$ cat src/rtl/layer1_weight_sequencer.sv
// layer1_weight_sequencer
//
// Loads NODES weight words into an external per-node storage array. It then
// streams them back in node order over a valid/ready interface.
//
// Ports
//   clk, reset_n       clock; asynchronous active-low reset
//   loadStart          pulse: start loading all NODES words (EMPTY/READY only)
//   wInValid/wIn       incoming weight word for the current node
//   wInReady           word accepted on wInValid & wInReady
//   scanStart          pulse: stream stored words in node order (READY only)
//   scanValid/Ready    scan beat handshake
//   scanData/Index     stored word and its node index
//   scanLast           beat carries node NODES-1
//   weightsValid       complete set of NODES words written since reset/load
//   busy               LOAD or SCAN in progress
//   storeWriteEnable   storage write strobe (one cycle per accepted word)
//   storeNodeSelect    storage node select (write address / scan prefetch index)
//   storeWriteIn       storage write data
//   storeReadOut       storage read data, combinational in storeNodeSelect

`ifndef INPUT_LAYER_NODES
`define INPUT_LAYER_NODES 784
`endif
`ifndef RELU_NODES
`define RELU_NODES 16
`endif
`ifndef LAYER_1_BIT_WIDTH
`define LAYER_1_BIT_WIDTH 8
`endif

module layer1_weight_sequencer #(
  parameter int unsigned NODES  = `INPUT_LAYER_NODES,
  parameter int unsigned WORD_W = `RELU_NODES * `LAYER_1_BIT_WIDTH
) (
  input  logic              clk,
  input  logic              reset_n,
  input  logic              loadStart,
  input  logic              wInValid,
  input  logic [WORD_W-1:0] wIn,
  output logic              wInReady,
  input  logic              scanStart,
  output logic              scanValid,
  input  logic              scanReady,
  output logic [WORD_W-1:0] scanData,
  output logic [9:0]        scanIndex,
  output logic              scanLast,
  output logic              weightsValid,
  output logic              busy,
  output logic              storeWriteEnable,
  output logic [9:0]        storeNodeSelect,
  output logic [WORD_W-1:0] storeWriteIn,
  input  logic [WORD_W-1:0] storeReadOut
);

  localparam logic [9:0] LastIdx = 10'(NODES - 1);

  typedef enum logic [1:0] {StEmpty, StLoad, StReady, StScan} state_e;

  state_e     stateQ, stateD;
  logic [9:0] loadCount;
  logic       loadDone;   // last write just completed; raises weightsValid next cycle
  logic       fetchPend;  // storeNodeSelect holds an index not yet captured
  logic       settle;     // one-cycle settle after scanStart before first capture

  logic loadGo, scanGo, wAccept, lastWrite, scanDone, canCapture;

  always_comb begin
    loadGo     = loadStart && (stateQ == StEmpty || stateQ == StReady);
    scanGo     = scanStart && !loadStart && (stateQ == StReady);
    wInReady   = (stateQ == StLoad) && !storeWriteEnable;
    wAccept    = wInValid && wInReady;
    lastWrite  = (stateQ == StLoad) && storeWriteEnable && (storeNodeSelect == LastIdx);
    scanDone   = (stateQ == StScan) && scanValid && scanReady && scanLast;
    canCapture = (stateQ == StScan) && fetchPend && !settle && (!scanValid || scanReady);
    busy       = (stateQ == StLoad) || (stateQ == StScan);
  end

  always_comb begin
    stateD = stateQ;
    case (stateQ)
      StEmpty: if (loadStart) stateD = StLoad;
      StLoad:  if (lastWrite) stateD = StReady;
      StReady: begin
        if (loadStart)      stateD = StLoad;
        else if (scanStart) stateD = StScan;
      end
      StScan:  if (scanDone) stateD = StReady;
      default: stateD = StEmpty;
    endcase
  end

  always_ff @(posedge clk or negedge reset_n) begin
    if (!reset_n) begin
      stateQ           <= StEmpty;
      loadCount        <= '0;
      loadDone         <= 1'b0;
      fetchPend        <= 1'b0;
      settle           <= 1'b0;
      weightsValid     <= 1'b0;
      storeWriteEnable <= 1'b0;
      storeNodeSelect  <= '0;
      storeWriteIn     <= '0;
      scanValid        <= 1'b0;
      scanData         <= '0;
      scanIndex        <= '0;
      scanLast         <= 1'b0;
    end else begin
      stateQ           <= stateD;
      storeWriteEnable <= 1'b0;
      loadDone         <= lastWrite;

      // A new load invalidates the stored set on the same edge.
      if (loadGo) begin
        loadCount    <= '0;
        weightsValid <= 1'b0;
      end else if (loadDone) begin
        weightsValid <= 1'b1;
      end

      // Write data/address are registered so the strobe and its operands are
      // glitch-free; wInReady stays low while the strobe is high.
      if (wAccept) begin
        storeWriteIn     <= wIn;
        storeNodeSelect  <= loadCount;
        storeWriteEnable <= 1'b1;
        if (loadCount != LastIdx) loadCount <= loadCount + 10'd1;
      end

      if (scanGo) begin
        storeNodeSelect <= '0;
        fetchPend       <= 1'b1;
        settle          <= 1'b1;
        scanValid       <= 1'b0;
        scanLast        <= 1'b0;
      end else if (stateQ == StScan) begin
        settle <= 1'b0;
        if (canCapture) begin
          scanData  <= storeReadOut;
          scanIndex <= storeNodeSelect;
          scanLast  <= (storeNodeSelect == LastIdx);
          scanValid <= 1'b1;
          if (storeNodeSelect == LastIdx) fetchPend <= 1'b0;
          else storeNodeSelect <= storeNodeSelect + 10'd1;
        end else if (scanValid && scanReady) begin
          scanValid <= 1'b0;
          scanLast  <= 1'b0;
        end
      end
    end
  end

endmodule

$ cat config.mk
export PLATFORM = asap7
export DESIGN_NAME = layer1_weight_sequencer
export DESIGN_NICKNAME = d
export VERILOG_FILES = /design/src/rtl/layer1_weight_sequencer.sv
export SDC_FILE = /design/constraint.sdc
export NUM_CORES = 1
export LEC_CHECK = 0
export BUFFER_PORTS_ARGS = -buffer_cell BUFx2_ASAP7_75t_R
export CAP_MARGIN = 5
export CORE_ASPECT_RATIO = 1.5
export CORE_MARGIN = 2.5
export CORE_UTILIZATION = 35
export CORNER = TC
export CTS_BUF_LIST = BUFx4_ASAP7_75t_R BUFx8_ASAP7_75t_R
export CTS_CLUSTER_SIZE = 40
export DETAILED_ROUTE_END_ITERATION = 8
export MAX_ROUTING_LAYER = M5
export PLACE_DENSITY = 0.62
export REMOVE_ABC_BUFFERS = 1
export SYNTH_ARGS = -nofsm -noshare
export SYNTH_HDL_FRONTEND = slang
export SYNTH_SLANG_ARGS = --single-unit
$ cat constraint.sdc
# times in ps, capacitances in fF
create_clock -name clk -period 270 [get_ports clk]
set_input_delay 40.5 -clock clk [delete_from_list [all_inputs] [get_ports clk]]
set_output_delay 40.5 -clock clk [all_outputs]
set_load 0.5 [all_outputs]
# Word-level counts from Yosys, hierarchy flattened
# Index checks and enable logic that the tools add are counted.
# totals
regBits,295
wordCells,86
output_inout_bits,282
inputBits,262
# classes
reduce_logical,31
mux,30
bitwise_logic,1
eq_ne,9
addsub,2
# ops
op,count
$mux 10,8
$add 10x1->10 const B,2
$mux 1,16
$logic_and 1x1->1,14
$eq 10x10->1 const B,1
$mux 2,5
$ne 10x10->1 const B,1
$pmux 2 s4,1
$reduce_bool 2->1,4
$ne 2x2->1 const B,3
$reduce_and 3->1,2
$eq 2x2->1 const B,2
$logic_not 1->1,4
$reduce_and 4->1,1
$logic_or 1x1->1,3
$ne 3x3->1 const B,1
$reduce_bool 3->1,1
$eq 2x1->1 const B,1
$logic_not 2->1,1
$reduce_and 2->1,1
$not 1->1,1

# Logic depth before layout (Yosys ltp)
# Gate-level depths: netlist of run 1.
# depth
depth_word,8
mapped_depth,9
depth_no_buf,6

# Worst setup path before layout of run 1
# OpenSTA, ideal clock, no wires.
# synth_timing
path_type,flip-flop to flip-flop
start,reg loadCount[0]
end,reg loadCount[9]
arrival_time_ps,285.4
setup_time_ps,8.5
setup_slack_ps,-23.8
path_buffers,0
path_stages_with_launch,6
cell_sequence,DFFASRHQNx1 -> OR4x2 -> OR5x1 -> OR5x1 -> AND3x1 -> AO21x2
# synth_between
elab_chain_cells,3
word_cells_on_any_way,4
cone_classes,add/sub: 1; eq/ne: 1; mux: 2
# synth_rtl
element,line,text
from (decl),61,logic [9:0] loadCount;
from (signal assigned),127,if (loadCount != LastIdx) loadCount <= loadCount + 10'd1;
$add 10x1->10 or $ne 10x10->1 (tied branches),127,
$mux 10 *,127,
$mux 10 *,123,if (wAccept) begin
# Every way passes the cells marked *; elsewhere a longest branch is shown, timed or not.
# A chain may end at the register's enable or synchronous reset.

# Worst setup path after layout of run 1
# layout_timing
start,reg stateQ[0]
end,reg loadCount[1]
# layout_between
elab_chain_cells,6
word_cells_on_any_way,10
cone_classes,eq/ne: 2; mux: 3; reduce/logical: 5
# layout_rtl
element,line,text
from (decl),60,"state_e stateQ, stateD;"
from (signal assigned),95,stateQ <= StEmpty;
from (signal assigned),109,stateQ <= stateD;
$eq 2x2->1 or $logic_not 2->1 (tied branches),69,loadGo = loadStart && (stateQ == StEmpty || stateQ == StReady);
$logic_or 1x1->1,69,
$logic_and 1x1->1,69,
$mux 10,114,if (loadGo) begin
$mux 10,127,
$mux 10 *,123,
# Marked as above.

==> reports/results.tsv, run 1 <==
metric	value	unit
whs_path_depth	4	
reg2regPathDepth	9	
yosys_warnings	1	
cp.required	343	ps
pre_cts_ws	-22.0	ps
min_from	wIn[57]	
cts_buffers	35	
hold_path.class	primary input to register	
place.detailed.hpwl	4.62	mm
via_count	16100	
hold_viol	0	
clkSlewWorstSetupHoldPaths	15	ps
num_io_pins	544	
fin_nets	2732	
fillers	2713	
drc	0	
portBuffers	543	
track_usage	0.113	
peakVddDrop	5.34	mV
dieArea	800	um2
clock-sinks	295	
avgRoutedWirePerCell	2.29	um
cellPowerDensity	20200	nW/um2
avgSynthCellArea	0.143	um2
gp_congestion	0.596	
drive_gt1_frac	0.501	
cts_buffer_depth	3	
seq_area_frac_synth	0.593	
wl_m2	2.17	mm
finalWorstSetupSlack	-17.4	ps
cp.arrival	360	ps
initial_core_util	0.355	
relSlewSlack	0.174	
post_synth_instance_area	189	um2
firstDrtPassIters	4	
ant_nets	0	
grt_max_degree	72	
regToRegStartpoint	stateQ[0]	
final_cell_mix	BUFx2 (802), INVx1 (303), DFFASRHQNx1 (295), TIEHIx1 (295), AO21x1 (267)	
rsz0062_at_grt	true	
crit_type	register to register	
vias_per_cell	5.99	
worst_slew_pin_slew	264	ps
die_h	33.4	um
grt_pass1_vias	15100	
regToRegEndpoint	loadCount[1]	
die_width	23.9	um
grt_pass1_wl	8.88	mm
hold_end	storeWriteIn[57]	
num_rows	104	
wl	6.18	mm
leakagePower	0.222	uW
m3_wirelength	2.65	mm
wl_m4	1.02	mm
failed_checks	setup timing	
setup_viol	177	
period_share	1.06	
critPathMaxFanout	5	
finClkSkew	4.64	ps
synth_cell_type_count	28	
syn_inst	1314	
cp-end-kind	register	
fmaxAchievable	3.48	GHz
outcome	finished with violations	
drv_cap	0	
top_layer	M5	
cts_tree	built	
insertion_delay	81	ps
htree_levels	2	
clockRootBuffer	BUFx8	
layout_commonest_cell	BUFx2	
ys_seq_elements	295	
drt-initial-drc-count	364	
slew_viol_final	0	
area.growth.synth_to_final	51.6	%
period_needed	287	ps
r2r_slack	-17	ps
antenna_cells	0	
overflow	0	
final_core_util	0.538	
core-area	531	um2
start_kind	register	
Yosys cell counts, drive strengths merged:
cell type / instances / area share
OR2: 6 / 0.0028
TIEHI: 1 / 0.00023
DFFASRHQN: 295 / 0.59
OR5: 4 / 0.0025
AND3: 11 / 0.0051
AND5: 1 / 0.00062
AO32: 6 / 0.0037
INV: 304 / 0.071
AOI211: 2 / 0.0019
OR3: 10 / 0.0046
AND2: 260 / 0.12
AOI21: 5 / 0.0031
NOR2: 5 / 0.0023
AO22: 1 / 0.00070
NAND2: 20 / 0.0093
AO221: 1 / 0.00077
AND4: 5 / 0.0027
OA211: 4 / 0.0025
AO21: 268 / 0.12
OA21: 25 / 0.014
OAI21: 8 / 0.0050
BUF: 65 / 0.026
OR4: 6 / 0.0033
OAI22: 1 / 0.00077
logic make-up (layout without fill, tap and decap cells):
| kind of cell | count (synthesis) | in the layout | synth area share |
|---|---|---|---|
| AOI/OAI and AO/OA | 321 | 321 | 0.156 |
| buffers and inverters | 369 | 1250 | 0.0963 |
| DFF | 295 | 295 | 0.593 |
| other | 1 | 295 | 0.000232 |
| and+or+nand+nor | 328 | 328 | 0.154 |
per-layer routing:
layer / vias up / GRT usage
M5: 0 / 0.0278
M7: - / -
M3: 1231 / 0.160
M2: 8644 / 0.180
M4: 265 / 0.0634
M6: 0 / -
M1: 6007 / -
power by group:
part	leakage (uW)	internal, uW	switching, uW
sequential	0.0498	2050	176
combinational	0.160	1350	1140
clock	0.0120	623	445
total	0.222	4020	1760
area by class of cell:
cell class / instances / area, um2 / share of cell area
clock inverters: 3 / 0.190 / 0.000663
inverters: 304 / 13.4 / 0.0468
tie cells: 295 / 12.9 / 0.0452
multi-input cells: 649 / 60.8 / 0.213
clock buffers: 53 / 8.76 / 0.0307
repair inverters: 1 / 0.117 / 0.000408
repair buffers: 889 / 71.6 / 0.251
flip-flops and latches: 295 / 112 / 0.391
well taps: 208 / 6.07 / 0.0212
sequential cells by signal (all words and copies together), names as in the netlist:
name	flops
scanIndex	10
scanData	128
storeWriteEnable	1
stateQ	2
loadCount	10
storeWriteIn	128
settle	1
scanLast	1
weightsValid	1
loadDone	1
scanValid	1
storeNodeSelect	10
fetchPend	1
worst max-delay path by stage:
| stage | startpoint | endpoint | cells after the start |
|---|---|---|---|
| 3_3_place_gp | loadCount[0] | loadCount[9] | 5 |
| 4_1_cts | stateQ[1] | wInReady | 4 |
| 5_1_grt | stateQ[0] | loadCount[1] | 9 |
| 3_5_place_dp | loadCount[0] | loadCount[9] | 5 |
| 6_report | stateQ[0] | loadCount[1] | 9 |
| 2_1_floorplan | stateQ[1] | loadCount[1] | 6 |
worst max-delay path, stage by stage, from the launching register on:
cell         delay, ps
DFFASRHQNx1         70
BUFx6f              28
OR3x1               35
BUFx6f              24
BUFx6f              19
INVx6               10
BUFx3               18
OAI21x1             19
AO221x1             34
OA21x2              19
through the flow:
step	instance area, um2	hold WS [ps]	power, uW	setup TNS, ps	instances
after CTS	277	5.84	5690	-7.34	2669
final	286	11.1	5780	-1280	2697
after global placement	249	52.9	4510	-27.7	2351
after floorplan	197	19.3	3500	-144657	1543
after global routing	286	5.54	6030	-2737	2697
after detailed placement	249	53.4	4530	-41.3	2351
repair_timing:
item / in CTS / in global routing
setup endpoints to repair: 46 / 237
endpoints found under the hold margin: 313 / 0
gates resized for setup: 5 / 90
hold buffers: 260 / 0
pin swaps: 1 / 29
setup buffers: 2 / 16
cloned: 0 / 12
No activity file was read; power rests on OpenSTA's default activity.
==> run 2: changes to the inputs <==
--- a/config.mk
+++ b/config.mk
@@ -5,7 +5,6 @@
 export SDC_FILE = /design/constraint.sdc
 export NUM_CORES = 1
 export LEC_CHECK = 0
-export BUFFER_PORTS_ARGS = -buffer_cell BUFx2_ASAP7_75t_R
 export CAP_MARGIN = 5
 export CORE_ASPECT_RATIO = 1.5
 export CORE_MARGIN = 2.5
@@ -14,8 +13,9 @@
 export CTS_BUF_LIST = BUFx4_ASAP7_75t_R BUFx8_ASAP7_75t_R
 export CTS_CLUSTER_SIZE = 40
 export DETAILED_ROUTE_END_ITERATION = 8
+export DONT_BUFFER_PORTS = 1
 export MAX_ROUTING_LAYER = M5
-export PLACE_DENSITY = 0.62
+export PLACE_DENSITY = 0.52
 export REMOVE_ABC_BUFFERS = 1
 export SYNTH_ARGS = -nofsm -noshare
 export SYNTH_HDL_FRONTEND = slang
==> run 2 against run 1 <==
Net effect: the flow still finishes with violations (setup timing); largest power group is now sequential cells; setup slack improved by 1.6 ps; sequential power about the same; die area unchanged; flip-flop and latch count unchanged; maximum frequency increased by 0.54%; count of clock-buffer cells in the layout increased by 4; sequential share of layout area increased by 3.8 points; final area decreased by 8.8%; clock skew increased by 0.72 ps; first-iteration DRC count increased by 22%; clock power about the same.
==> reports/results.tsv, run 2 (same netlist as run 1, synthesis figures left out) <==
metric	value	unit	change
cp.arrival	350	ps	was 360 ps
startpoint	stateQ[0]		unchanged
regToRegStartpoint	stateQ[0]		unchanged
vias_per_cell	6.30		was 5.99
placed_cell_area	209	um2	was 249 um2
cts_buffers	36		was 35
critical_path.top_delay_family	simple AND/OR/NAND/NOR gates		was buffers and inverters
cp_cell_sequence	BUFx3 > OR3x2 > INVx5 > BUFx12f > AND2x2 > AO21x1		was BUFx6f > OR3x1 > BUFx6f > BUFx6f > INVx6 > BUFx3 > OAI21x1 > AO221x1 > OA21x2
die_width	23.9	um	unchanged
regToRegEndpoint	storeWriteIn[75]		was loadCount[1]
ant_nets	0		unchanged
initial_core_util	0.355		unchanged
r2r_slack	-16	ps	was -17 ps
fmaxAchievable	3.50	GHz	was 3.48 GHz
crit_end	storeWriteIn[75]		was loadCount[1]
core-area	531	um2	unchanged
finalWorstSetupSlack	-15.9	ps	was -17.4 ps
overflow	0		unchanged
grt_use_m4	0.0740		was 0.0634
dieArea	800	um2	unchanged
cp-end-kind	register		unchanged
critPathMaxFanout	40		was 5
path_buf_inv	3		was 5
die_h	33.4	um	unchanged
portBuffers	0		was 543
cp_num_cells	6		was 9
combinationalPowerShare	0.354		was 0.431
firstDrtPassIters	4		unchanged
final_core_util	0.491		was 0.538
rsz0062_at_grt	true		unchanged
place.detailed.hpwl	4.25	mm	was 4.62 mm
wl	6.03	mm	was 6.18 mm
failed_checks	setup timing		unchanged
relSlewSlack	0.253		was 0.174
cts_buffer_depth	3		unchanged
avgRoutedWirePerCell	2.51	um	was 2.29 um
layout_commonest_cell	BUFx2		unchanged
setup_viol	27		was 177
worst_slew_pin_slew	239	ps	was 264 ps
wl_m2	2.04	mm	was 2.17 mm
clockRootBuffer	BUFx8		unchanged
drc	0		unchanged
busiest_layer	M2		unchanged
grt_pass1_wl	8.30	mm	was 8.88 mm
crit_path_max_incr_delay	63	ps	was 70 ps
grt_util_m3	0.141		was 0.160
period_share	1.06		about the same
via_count	15100		was 16100
finClkSkew	5.36	ps	was 4.64 ps
power.switching	1600	uW	was 1760 uW
hold_path.class	primary input to register		unchanged
cp.required	334	ps	was 343 ps
seq_power_share	0.434		was 0.385
clock-sinks	295		unchanged
final_cell_mix	BUFx2 (523), INVx1 (303), DFFASRHQNx1 (295), TIEHIx1 (295), AO21x1 (267)		was BUFx2 (802), INVx1 (303), DFFASRHQNx1 (295), TIEHIx1 (295), AO21x1 (267)
start_kind	register		unchanged
cts_tree	built		unchanged
use_m2	0.168		was 0.180
grt_pass1_vias	12900		was 15100
period_needed	286	ps	was 287 ps
antenna_cells	0		unchanged
pwr-share-clk	0.212		was 0.185
hold_viol	0		unchanged
outcome	finished with violations		unchanged
slew_viol_final	0		unchanged
num_rows	104		unchanged
cellPowerDensity	19700	nW/um2	was 20200 nW/um2
track_usage	0.108		was 0.113
fin_nets	2438		was 2732
p_int	3530	uW	was 4020 uW
setup_tns	-230	ps	was -1280 ps
area.growth.synth_to_final	38.3	%	was 51.6%
reg.largest.list	scanData x128, storeWriteIn x128		unchanged
crit_type	register to register		unchanged
drv_cap	0		unchanged
num_io_pins	544		unchanged
slowest_stage	DFFASRHQNx1		unchanged
peakVddDrop	4.61	mV	was 5.34 mV
htree_levels	2		unchanged
reg2regPathDepth	6		was 9
insertion_delay	82	ps	was 81 ps
m3_wirelength	2.43	mm	was 2.65 mm
wl_m4	1.18	mm	was 1.02 mm
switching_share	0.312		was 0.305
final_area	261	um2	was 286 um2
whs	8.81	ps	was 11.1 ps
drt-initial-drc-count	443		was 364
clkSlewWorstSetupHoldPaths	16	ps	was 15 ps
leakagePower	0.194	uW	was 0.222 uW
gp_congestion	0.605		was 0.596
drive_gt1_frac	0.434		was 0.501
grt_max_degree	296		was 72
-- run 2: cell type report --
type                       instances  area, um2
fill                            2447        270
sequential                       295        112
multi-input combinational        649       59.5
timing repair buffer             595       47.8
inverter                         304       13.4
tie                              295       12.9
clock buffer                      57       9.10
tap                              208       6.07
clock inverter                     1     0.0583
-- run 2: worst min path at each step --
| stage | start | end | depth (start not counted) | slack [ps] |
|---|---|---|---|---|
| floorplan | reset_n | fetchPend | 0 | 19 |
| global placement | reset_n | scanData[106] | 0 | 32 |
| detailed placement | reset_n | scanData[106] | 0 | 33 |
| CTS | reset_n | scanData[106] | 0 | -59 |
| global route | wIn[47] | storeWriteIn[47] | 4 | 4 |
| finish | scanReady | scanValid | 4 | 9 |
-- run 2: worst min-delay path, delay by kind of cell --
family	cells	cell delay [ps]
AOI/OAI and AO/OA	3	49
buffers and inverters	1	15
-- run 2: repair_timing --
item | in CTS | in global routing
endpoints found under the setup margin | 3 | 182
hold endpoints to repair | 561 | 235
hold buffers | 375 | 148
resized for setup | 4 | 41
setup buffers | 0 | 5
cloned | 0 | 2
pin swaps | 0 | 19
-- run 2: power groups by stage --
stage               sequential (uW)  combinational (uW)  clock [uW]
floorplan                      2250                1250           0
global placement               2250                1610           0
detailed placement             2250                1620           0
CTS                            2230                1730        1110
global route                   2260                1950        1150
finish                         2230                1820        1090
-- run 2: stage by stage --
stage,std cells,power (uW),setup slack [ps]
5_1_grt,2404,5360,-25.7
4_1_cts,2246,5070,0.0359
3_3_place_gp,1813,3860,0.366
6_report,2404,5140,-15.9
2_1_floorplan,1543,3500,-681
3_5_place_dp,1813,3870,0.391
-- run 2: per-layer routing --
| layer | vias up | part of all wire |
|---|---|---|
| M3 | 1433 | 0.40 |
| M2 | 8013 | 0.34 |
| M6 | 0 | 0 |
| M1 | 5420 | - |
| M7 | - | 0 |
| M5 | 0 | 0.062 |
| M4 | 276 | 0.20 |
==> run 3: changes to the inputs <==
--- a/config.mk
+++ b/config.mk
@@ -5,7 +5,6 @@
 export SDC_FILE = /design/constraint.sdc
 export NUM_CORES = 1
 export LEC_CHECK = 0
-export CAP_MARGIN = 5
 export CORE_ASPECT_RATIO = 1.5
 export CORE_MARGIN = 2.5
 export CORE_UTILIZATION = 35
@@ -16,6 +15,7 @@
 export DONT_BUFFER_PORTS = 1
 export MAX_ROUTING_LAYER = M5
 export PLACE_DENSITY = 0.52
+export RECOVER_POWER = 100
 export REMOVE_ABC_BUFFERS = 1
 export SYNTH_ARGS = -nofsm -noshare
 export SYNTH_HDL_FRONTEND = slang
==> run 3 against run 2 <==
Net effect: the run still ends with setup timing unresolved; critical path depth unchanged; die area did not move; hold slack gained 0.11 ps; power is 0.20% lower; largest cell class unchanged; highest routed layer unchanged.
==> reports/results.tsv, run 3 (same netlist as run 1, synthesis figures left out) <==
metric	value	unit	change
outcome	finished with violations		unchanged
failed_checks	setup timing		unchanged
wl	6.03	mm	about the same
cp-end-kind	register		unchanged
core-area	531	um2	unchanged
crit_path_max_incr_delay	63	ps	about the same
period_needed	285	ps	was 286 ps
whs	8.93	ps	was 8.81 ps
clock-sinks	295		unchanged
final_cell_mix	BUFx2 (540), INVx1 (303), DFFASRHQNx1 (295), TIEHIx1 (295), AO21x1 (267)		was BUFx2 (523), INVx1 (303), DFFASRHQNx1 (295), TIEHIx1 (295), AO21x1 (267)
cp.required	334	ps	about the same
pwr-share-clk	0.212		about the same
overflow	0		unchanged
drc	0		unchanged
peakVddDrop	4.60	mV	was 4.61 mV
drt-initial-drc-count	425		was 443
num_rows	104		unchanged
relSlewSlack	0.0144		was 0.253
cts_buffer_depth	3		unchanged
ant_nets	0		unchanged
finalWorstSetupSlack	-15.0	ps	was -15.9 ps
insertion_delay	82	ps	about the same
grt_pass1_vias	12900		unchanged
r2r_slack	-15	ps	was -16 ps
switching_share	0.313		was 0.312
clkSlewWorstSetupHoldPaths	16	ps	about the same
pre_cts_ws	0.391	ps	unchanged
combinationalPowerShare	0.353		was 0.354
fin_nets	2438		unchanged
firstDrtPassIters	4		unchanged
drive_gt1_frac	0.434		unchanged
slew_viol_final	0		unchanged
fmaxAchievable	3.51	GHz	was 3.50 GHz
avgRoutedWirePerCell	2.51	um	about the same
layout_commonest_cell	BUFx2		unchanged
area.growth.synth_to_final	37.8	%	was 38.3%
cp_cell_sequence	BUFx3 > OR3x2 > INVx5 > BUFx12f > AND2x2 > AO21x1		unchanged
cellPowerDensity	19700	nW/um2	about the same
die_h	33.4	um	unchanged
initial_core_util	0.355		unchanged
track_usage	0.108		unchanged
worst_slew_pin_slew	315	ps	was 239 ps
rsz0062_at_grt	true		unchanged
critical_path.top_delay_family	simple AND/OR/NAND/NOR gates		unchanged
hold_viol	0		unchanged
place.detailed.hpwl	4.25	mm	unchanged
power.switching	1600	uW	about the same
grt_max_degree	296		unchanged
leakagePower	0.192	uW	was 0.194 uW
via_count	15200		was 15100
cp.arrival	349	ps	was 350 ps
drv_cap	0		unchanged
period_share	1.06		about the same
seq_power_share	0.435		was 0.434
critPathMaxFanout	40		unchanged
reg.largest.list	scanData x128, storeWriteIn x128		unchanged
crit_type	register to register		unchanged
path_buf_inv	3		unchanged
start_kind	register		unchanged
setup_viol	27		unchanged
p_int	3520	uW	was 3530 uW
fillers	2459		was 2447
portBuffers	0		unchanged
die_width	23.9	um	unchanged
htree_levels	2		unchanged
hold_path.class	primary input to register		unchanged
vias_per_cell	6.32		was 6.30
grt_pass1_wl	8.30	mm	unchanged
gp_congestion	0.605		unchanged
dieArea	800	um2	unchanged
slowest_stage	DFFASRHQNx1		unchanged
finClkSkew	5.37	ps	was 5.36 ps
num_io_pins	544		unchanged
clockRootBuffer	BUFx8		unchanged
antenna_cells	0		unchanged
cts_tree	built		unchanged
cts_buffers	36		unchanged
-- run 3: power groups by stage --
stage	clock [uW]	sequential, uW	combinational, uW
final	1090	2230	1810
after global routing	1150	2260	1940
after CTS	1110	2230	1730
after detailed placement	0	2250	1620
after global placement	0	2250	1610
after floorplan	0	2250	1250
-- run 3: final timing paths --
path / startpoint / end / depth (start not counted)
max: stateQ[0] / storeWriteIn[75] / 6
min: scanReady / scanValid / 4
max reg2reg: stateQ[0] / storeWriteIn[75] / 6
min reg2reg: loadDone / weightsValid / 1
max in group asynchronous: reset_n / storeWriteIn[47] / 5
min in group asynchronous: reset_n / scanIndex[0] / 4
-- run 3: area by class of cell --
cell class | count | area (um2) | share of cell area
clock buffers | 57 | 9.10 | 0.0350
clock inverters | 1 | 0.0583 | 0.000225
inverters | 304 | 13.4 | 0.0514
multi-input cells | 649 | 59.5 | 0.229
flip-flops and latches | 295 | 112 | 0.431
well taps | 208 | 6.07 | 0.0234
tie cells | 295 | 12.9 | 0.0497
repair buffers | 595 | 46.9 | 0.180
-- run 3: routing by layer --
layer,track usage,wire (um),vias up
M1,-,-,5420
M2,0.168,2050,8046
M3,0.141,2440,1439
M4,0.0740,1170,277
M5,0.0303,371,0
M6,-,0,0
M7,-,0,-
-- run 3: tightest hold or removal path, stage by stage --
cell and delay (ps):
BUFx2 15, AO21x1 17, AO21x1 22, OAI21x1 11
-- run 3: what timing repair did --
item,in CTS,in global routing
setup buffers,0,5
hold buffers,375,148
endpoints found under the hold margin,561,235
endpoints found under the setup margin,3,182
pin swaps,0,19
cloned,0,2
resized for setup,4,41
-- run 3: stage by stage --
step	utilization	TNS, ps	total power (uW)	instances	instance area [um2]
floorplan	-	-144657	3500	1543	197
global placement	0.394	0	3860	1813	209
detailed placement	0.394	0	3870	1813	209
CTS	0.463	0	5070	2246	246
global route	0.489	-778	5350	2404	260
finish	0.489	-207	5130	2404	260
